### src/rtl/cdb_arbiter_pkg.sv
// +----------------------------------------------------------------------------+
// | cdb_arbiter_pkg                                                            |
// | Shared widths and grant encoding for the CDB arbiter slice.                |
// | Rev 1.0                                                                    |
// +----------------------------------------------------------------------------+
`default_nettype none

package cdb_arbiter_pkg;

    localparam int ROB_IDX_LN = 5;
    localparam int WORD_LN    = 32;

    typedef enum logic {
        CDB_SRC_ALU = 1'b0,
        CDB_SRC_LD  = 1'b1
    } cdb_src_e;

    // Round-robin: on a conflict the side that did not win last time goes next.
    function automatic cdb_src_e rr_other(input cdb_src_e last);
        return (last == CDB_SRC_ALU) ? CDB_SRC_LD : CDB_SRC_ALU;
    endfunction

endpackage

`default_nettype wire

### src/rtl/cdb_fifo.sv
// +----------------------------------------------------------------------------+
// | cdb_fifo                                                                   |
// | Small per-source result queue with push, pop, flush, head, count and full. |
// | Rev 1.0                                                                    |
// +----------------------------------------------------------------------------+
`default_nettype none

module cdb_fifo #(
    parameter int FIFO_BIT = 1,
    parameter int WIDTH    = 8
) (
    input  logic                clk,
    input  logic                rst,
    input  logic                flush,
    input  logic                push,
    input  logic [WIDTH-1:0]    push_data,
    input  logic                pop,
    output logic [WIDTH-1:0]    head,
    output logic [FIFO_BIT:0]   count,
    output logic                full
);

    localparam int DEPTH = 1 << FIFO_BIT;

    logic [WIDTH-1:0]    mem_q [DEPTH];
    logic [WIDTH-1:0]    mem_d [DEPTH];
    logic [FIFO_BIT-1:0] wr_ptr_q, wr_ptr_d;
    logic [FIFO_BIT-1:0] rd_ptr_q, rd_ptr_d;
    logic [FIFO_BIT:0]   count_q, count_d;
    logic                w_push;
    logic                w_pop;

    assign full   = (count_q == (FIFO_BIT+1)'(DEPTH));
    assign count  = count_q;
    assign head   = mem_q[rd_ptr_q];
    assign w_push = push && !full;
    assign w_pop  = pop && (count_q != '0);

    always_comb begin
        mem_d    = mem_q;
        wr_ptr_d = wr_ptr_q;
        rd_ptr_d = rd_ptr_q;
        count_d  = count_q;
        if (w_push) begin
            mem_d[wr_ptr_q] = push_data;
            wr_ptr_d        = wr_ptr_q + 1'b1;
        end
        if (w_pop) begin
            rd_ptr_d = rd_ptr_q + 1'b1;
        end
        case ({w_push, w_pop})
            2'b10:   count_d = count_q + 1'b1;
            2'b01:   count_d = count_q - 1'b1;
            default: count_d = count_q;
        endcase
    end

    always_ff @(posedge clk) begin
        mem_q <= mem_d;
        if (rst || flush) begin
            wr_ptr_q <= '0;
            rd_ptr_q <= '0;
            count_q  <= '0;
        end else begin
            wr_ptr_q <= wr_ptr_d;
            rd_ptr_q <= rd_ptr_d;
            count_q  <= count_d;
        end
    end

endmodule

`default_nettype wire

### src/rtl/cdb_arbiter.sv
// +----------------------------------------------------------------------------+
// | cdb_arbiter                                                                |
// | Round-robin share of the registered CDB between ALU and load unit.         |
// | Optional feature macro: CDB_BYPASS_EN (empty-queue push goes straight out).|
// | Rev 1.0                                                                    |
// +----------------------------------------------------------------------------+
`default_nettype none

module cdb_arbiter
    import cdb_arbiter_pkg::*;
#(
    parameter int FIFO_BIT = 1,
    parameter int ROB_BIT  = ROB_IDX_LN
) (
    input  logic                clk,
    input  logic                rst,
    input  logic                rdy,
    input  logic                rob_rb_ena,
    input  logic                alu_valid,
    output logic                alu_ready,
    input  logic [ROB_BIT-1:0]  alu_src,
    input  logic [31:0]         alu_val,
    input  logic                alu_tk,
    input  logic                ld_valid,
    output logic                ld_ready,
    input  logic [ROB_BIT-1:0]  ld_src,
    input  logic [31:0]         ld_val,
    output logic                cdb_valid,
    output logic [ROB_BIT-1:0]  cdb_src,
    output logic [31:0]         cdb_val,
    output logic                cdb_tk,
    output logic                cdb_is_ld
);

    localparam int PW = ROB_BIT + WORD_LN + 1;

    logic [PW-1:0]     w_alu_in, w_ld_in, w_alu_head, w_ld_head, w_beat;
    logic [FIFO_BIT:0] w_alu_count, w_ld_count;
    logic              w_alu_full, w_ld_full;
    logic              w_alu_ne, w_ld_ne;
    logic              w_active;
    logic              w_alu_push, w_ld_push;
    logic              w_grant_vld, w_bypass;
    cdb_src_e          w_grant_sel;
    logic              w_pop_alu, w_pop_ld, w_enq_alu, w_enq_ld;

    logic               cdb_valid_q, cdb_valid_d;
    logic [ROB_BIT-1:0] cdb_src_q, cdb_src_d;
    logic [31:0]        cdb_val_q, cdb_val_d;
    logic               cdb_tk_q, cdb_tk_d;
    logic               cdb_is_ld_q, cdb_is_ld_d;
    cdb_src_e           last_grant_q, last_grant_d;

    // Load payloads carry tk=0 so the head never needs masking.
    assign w_alu_in = {alu_src, alu_val, alu_tk};
    assign w_ld_in  = {ld_src, ld_val, 1'b0};

    assign alu_ready  = rdy && !rob_rb_ena && !w_alu_full;
    assign ld_ready   = rdy && !rob_rb_ena && !w_ld_full;
    assign w_active   = rdy && !rob_rb_ena && !rst;
    assign w_alu_push = alu_valid && alu_ready;
    assign w_ld_push  = ld_valid && ld_ready;
    assign w_alu_ne   = (w_alu_count != '0);
    assign w_ld_ne    = (w_ld_count != '0);

    always_comb begin
        w_grant_vld = 1'b0;
        w_bypass    = 1'b0;
        w_grant_sel = last_grant_q;
        if (w_alu_ne && w_ld_ne) begin
            w_grant_vld = 1'b1;
            w_grant_sel = rr_other(last_grant_q);
        end else if (w_alu_ne) begin
            w_grant_vld = 1'b1;
            w_grant_sel = CDB_SRC_ALU;
        end else if (w_ld_ne) begin
            w_grant_vld = 1'b1;
            w_grant_sel = CDB_SRC_LD;
        end
`ifdef CDB_BYPASS_EN
        else if (w_alu_push || w_ld_push) begin
            w_grant_vld = 1'b1;
            w_bypass    = 1'b1;
            if (w_alu_push && w_ld_push) begin
                w_grant_sel = rr_other(last_grant_q);
            end else begin
                w_grant_sel = w_alu_push ? CDB_SRC_ALU : CDB_SRC_LD;
            end
        end
`endif
        if (!w_active) begin
            w_grant_vld = 1'b0;
            w_bypass    = 1'b0;
        end
    end

    assign w_pop_alu = w_grant_vld && !w_bypass && (w_grant_sel == CDB_SRC_ALU);
    assign w_pop_ld  = w_grant_vld && !w_bypass && (w_grant_sel == CDB_SRC_LD);
    assign w_enq_alu = w_alu_push && !(w_bypass && (w_grant_sel == CDB_SRC_ALU));
    assign w_enq_ld  = w_ld_push && !(w_bypass && (w_grant_sel == CDB_SRC_LD));

    assign w_beat = (w_grant_sel == CDB_SRC_ALU) ? (w_bypass ? w_alu_in : w_alu_head)
                                                 : (w_bypass ? w_ld_in  : w_ld_head);

    cdb_fifo #(
        .FIFO_BIT (FIFO_BIT),
        .WIDTH    (PW)
    ) u_alu_fifo (
        .clk       (clk),
        .rst       (rst),
        .flush     (rob_rb_ena),
        .push      (w_enq_alu),
        .push_data (w_alu_in),
        .pop       (w_pop_alu),
        .head      (w_alu_head),
        .count     (w_alu_count),
        .full      (w_alu_full)
    );

    cdb_fifo #(
        .FIFO_BIT (FIFO_BIT),
        .WIDTH    (PW)
    ) u_ld_fifo (
        .clk       (clk),
        .rst       (rst),
        .flush     (rob_rb_ena),
        .push      (w_enq_ld),
        .push_data (w_ld_in),
        .pop       (w_pop_ld),
        .head      (w_ld_head),
        .count     (w_ld_count),
        .full      (w_ld_full)
    );

    always_comb begin
        cdb_valid_d  = cdb_valid_q;
        cdb_src_d    = cdb_src_q;
        cdb_val_d    = cdb_val_q;
        cdb_tk_d     = cdb_tk_q;
        cdb_is_ld_d  = cdb_is_ld_q;
        last_grant_d = last_grant_q;
        if (w_active) begin
            cdb_valid_d = w_grant_vld;
            if (w_grant_vld) begin
                cdb_src_d    = w_beat[PW-1 -: ROB_BIT];
                cdb_val_d    = w_beat[WORD_LN:1];
                cdb_tk_d     = (w_grant_sel == CDB_SRC_LD) ? 1'b0 : w_beat[0];
                cdb_is_ld_d  = (w_grant_sel == CDB_SRC_LD);
                last_grant_d = w_grant_sel;
            end
        end
    end

    always_ff @(posedge clk) begin
        if (rst || rob_rb_ena) begin
            cdb_valid_q  <= 1'b0;
            cdb_src_q    <= '0;
            cdb_val_q    <= '0;
            cdb_tk_q     <= 1'b0;
            cdb_is_ld_q  <= 1'b0;
            last_grant_q <= CDB_SRC_ALU;
        end else begin
            cdb_valid_q  <= cdb_valid_d;
            cdb_src_q    <= cdb_src_d;
            cdb_val_q    <= cdb_val_d;
            cdb_tk_q     <= cdb_tk_d;
            cdb_is_ld_q  <= cdb_is_ld_d;
            last_grant_q <= last_grant_d;
        end
    end

    assign cdb_valid = cdb_valid_q;
    assign cdb_src   = cdb_src_q;
    assign cdb_val   = cdb_val_q;
    assign cdb_tk    = cdb_tk_q;
    assign cdb_is_ld = cdb_is_ld_q;

endmodule

`default_nettype wire

### config.mk
export PLATFORM = asap7
export DESIGN_NAME = cdb_arbiter
export DESIGN_NICKNAME = d
export VERILOG_FILES = /design/src/rtl/cdb_arbiter_pkg.sv /design/src/rtl/cdb_fifo.sv /design/src/rtl/cdb_arbiter.sv
export SDC_FILE = /design/constraint.sdc
export NUM_CORES = 1
export LEC_CHECK = 0
export BUFFER_PORTS_ARGS = -buffer_cell BUFx4_ASAP7_75t_R
export CAP_MARGIN = 40
export CORE_ASPECT_RATIO = 0.8
export CORE_MARGIN = 0.5
export CORE_UTILIZATION = 45
export CORNER = WC
export CTS_CLUSTER_SIZE = 14
export DETAILED_ROUTE_END_ITERATION = 10
export GPL_ROUTABILITY_DRIVEN = 0
export PLACE_DENSITY = 0.66
export SYNTH_ARGS = -nofsm -noshare
export SYNTH_HDL_FRONTEND = slang
export SYNTH_SLANG_ARGS = --single-unit
### constraint.sdc
# times in ps, capacitances in fF
create_clock -name clk -period 670 [get_ports clk]
set_input_delay 33.5 -clock clk [delete_from_list [all_inputs] [get_ports clk]]
set_output_delay 33.5 -clock clk [all_outputs]
set_load 0.5 [all_outputs]
==> impl_metrics.ini <==
[worst_setup_path]
critPathLaunchType = flop
worstRegToRegCells = 7
critPathArrivalTime_ps = 621
ff2ff_setup_slack_ps = 171
end_kind = flop
crit_required_ps = 791
cp_max_fo = 30
worstSetupPathType = reg -> reg

[sta]
finalSetupViolCount = 0
hold_ws_ps = 6.036
fmax_mhz = 2002
min_period_over_period_pct = 74.55
finalSetupTns_ps = 0
drv_slew = 0
worst_pin_slew_ps = 239.6
maxSlewHeadroom_pct = 25.13
hold_viol = 0
fin_crit_ps = 499.5
rsz0062_at_grt = false
setup_ws_ps = 170.5
skew_ps = 8.565

[synthesis]
synthFlopType = DFFHQNx1
avgSynthCellArea_sq_um = 0.1329
syn_inst = 934
synth_top_area_share_pct = 46.51
synth.area.top_cells = DFFHQNx1 47%, NOR2x1 9.7%, AO21x1 8.7%
async_flop_share_pct = 0
yosysUniqueCellTypes = 33
ys_seq_area_share_pct = 46.51
yosys_warnings = 1
synth_nets = 1015
ys_ff_latch = 198
post-synth-top-area-cell = DFFHQNx1
netlist_area_sq_um = 124.1

[hold_path]
hp-class = in -> reg
hold_depth = 4

[route]
num_vias = 8925
post_drt_wl_per_cell_um = 1.873
ant_nets = 0
drc_errors = 0
drtIter0Drc = 237
wirelength_mm = 2.512
first_pass_iters = 6
vias_per_cell = 6.655

[power_and_ir_drop]
clkPwrFrac_pct = 30.7
power_density_nw_per_um2 = 4539
p_int_w = 0.0005175
p_leak_nw = 1988
p_switching_w = 0.0001790
peakVddDrop_uv = 1973
p_seq_share_pct = 52.4
switching_share_pct = 25.62
comb_power_share_pct = 16.9

[clock_network]
htreeDepth = 4
post_cts.repair.setup_buffers = 0
cts_tree = built
cts_sinks = 198
cts-root-buf = BUFx4
cts_buffers = 17
cts_buffer_depth = 2
clk_pin_slew_ps = 28
clk_latency_ps = 127

[die]
die_w_um = 19.57
die_h_um = 15.86
fp.dieArea_sq_um = 310.3
core_sq_um = 270.1
num_rows = 54
ios = 123
initial_core_util_pct = 45.97

[finish]
area_growth_pct = 23.96
fillers = 1443
multi_input_area_sq_um = 54.79
fin_util_pct = 56.99
final_common_cell = BUFx2
layout-drive-gt1-share_pct = 41.77
nNetsFinal = 1301
mostFrequentLayoutCells = 201 x BUFx2, 196 x DFFHQNx1, 137 x NOR2x1
antenna_cells = 0
regArea_sq_um = 57.80

[global_routing]
grtUsageTotal_pct = 9.937
grt_pass1_wl_mm = 3.915
grt_overflow = 0
grt_max_degree = 46
grt_util_m2_pct = 26.96
grt_pass1_vias = 7898
use_m3_pct = 16.77
grt_use_m4_pct = 2.954
gr-max-usage-layer = M2

[run_status]
status = finished, final reports clean

[place]
place.detailed.hpwl_mm = 1.679
portBuffers = 122
pre_cts_ws_ps = 183.2

[job]
maxCapViolations = 0
## routing by layer
metal	share of wire (%)	wire length (um)	vias up
M6	0	0	0
M4	8.9	223	91
M2	47	1176	4743
M3	42	1043	454
M5	2.7	69	0
M7	0	0	-
M1	-	-	3637
## synthesized netlist by cell type, drive strengths merged, types with 4 or more instances
cell / count
OA21: 38
AO32: 17
DFFHQN: 198
AND3: 10
INV: 105
OR3: 5
BUF: 64
OR2: 5
OA211: 38
AND2: 28
AO221: 21
NOR2: 137
AO21: 154
AOI21: 4
NAND2: 94
## layout make-up
class / count / share of cell area [%]
tap: 108 / 2.046
clock inverter: 13 / 1.052
timing repair buffer: 331 / 18.21
multi-input combinational: 567 / 35.60
clock buffer: 19 / 2.520
sequential: 198 / 37.56
inverter: 105 / 3.013
## path summary, 6_finish.rpt
kind                                          from                              to
hold reg to reg     u_alu_fifo.mem_q[38]$_DFFE_PP_  u_alu_fifo.mem_q[38]$_DFFE_PP_
setup / recovery  u_alu_fifo.count[0]$_SDFFE_PP0P_  u_alu_fifo.mem_q[63]$_DFFE_PP_
hold / removal                         alu_val[22]  u_alu_fifo.mem_q[61]$_DFFE_PP_
setup reg to reg  u_alu_fifo.count[0]$_SDFFE_PP0P_  u_alu_fifo.mem_q[63]$_DFFE_PP_
## repair_timing
item | 4_1_cts | 5_1_grt
endpoints found under the hold margin | 155 | 48
hold buffers | 163 | 31
gates resized for setup | 0 | 0
## critical path, cell delays in order, from the launching register on
cell	delay (ps)
DFFHQNx1	108
INVx1	39
OR2x2	48
AND3x1	96
BUFx5	93
NOR2x1	30
AO21x1	37
BUFx2	29
## flip-flops by register name, indices dropped and copies added, names as in the netlist
| signal | count |
|---|---|
| u_ld_fifo.count | 2 |
| u_alu_fifo.count | 2 |
| u_alu_fifo.mem_q | 76 |
| u_alu_fifo.wr_ptr_q | 1 |
| cdb_val | 32 |
| cdb_valid | 1 |
| cdb_tk | 1 |
| u_ld_fifo.mem_q | 74 |
| u_alu_fifo.rd_ptr_q | 1 |
| u_ld_fifo.rd_ptr_q | 1 |
| u_ld_fifo.wr_ptr_q | 1 |
| last_grant_q | 1 |
| cdb_src | 5 |
## through the flow
step	total power (W)	std cells	instance area (sq um)
after floorplan	0.0004574	934	124.1
after global placement	0.0004764	1115	134.3
after detailed placement	0.0004770	1115	134.3
after CTS	0.0006980	1310	151.6
after global routing	0.0007177	1341	153.9
final	0.0006984	1341	153.9
## logic make-up after synthesis
group	Yosys count	share of synthesized area, %
AND/OR/NAND/NOR	286	20.68
AO/OA/AOI/OAI	278	23.07
flip-flops	198	46.51
buffers and inverters	169	9.360
XOR/XNOR	3	0.3876
## power by group through the flow
stage	clock [W]	combinational, W	sequential (W)
after floorplan	0	0.0000847	0.000373
after global placement	0	0.000101	0.000375
after detailed placement	0	0.000102	0.000375
after CTS	0.000217	0.000115	0.000366
after global routing	0.000225	0.000125	0.000368
final	0.000215	0.000118	0.000366
(Power assumes the default switching activity.)
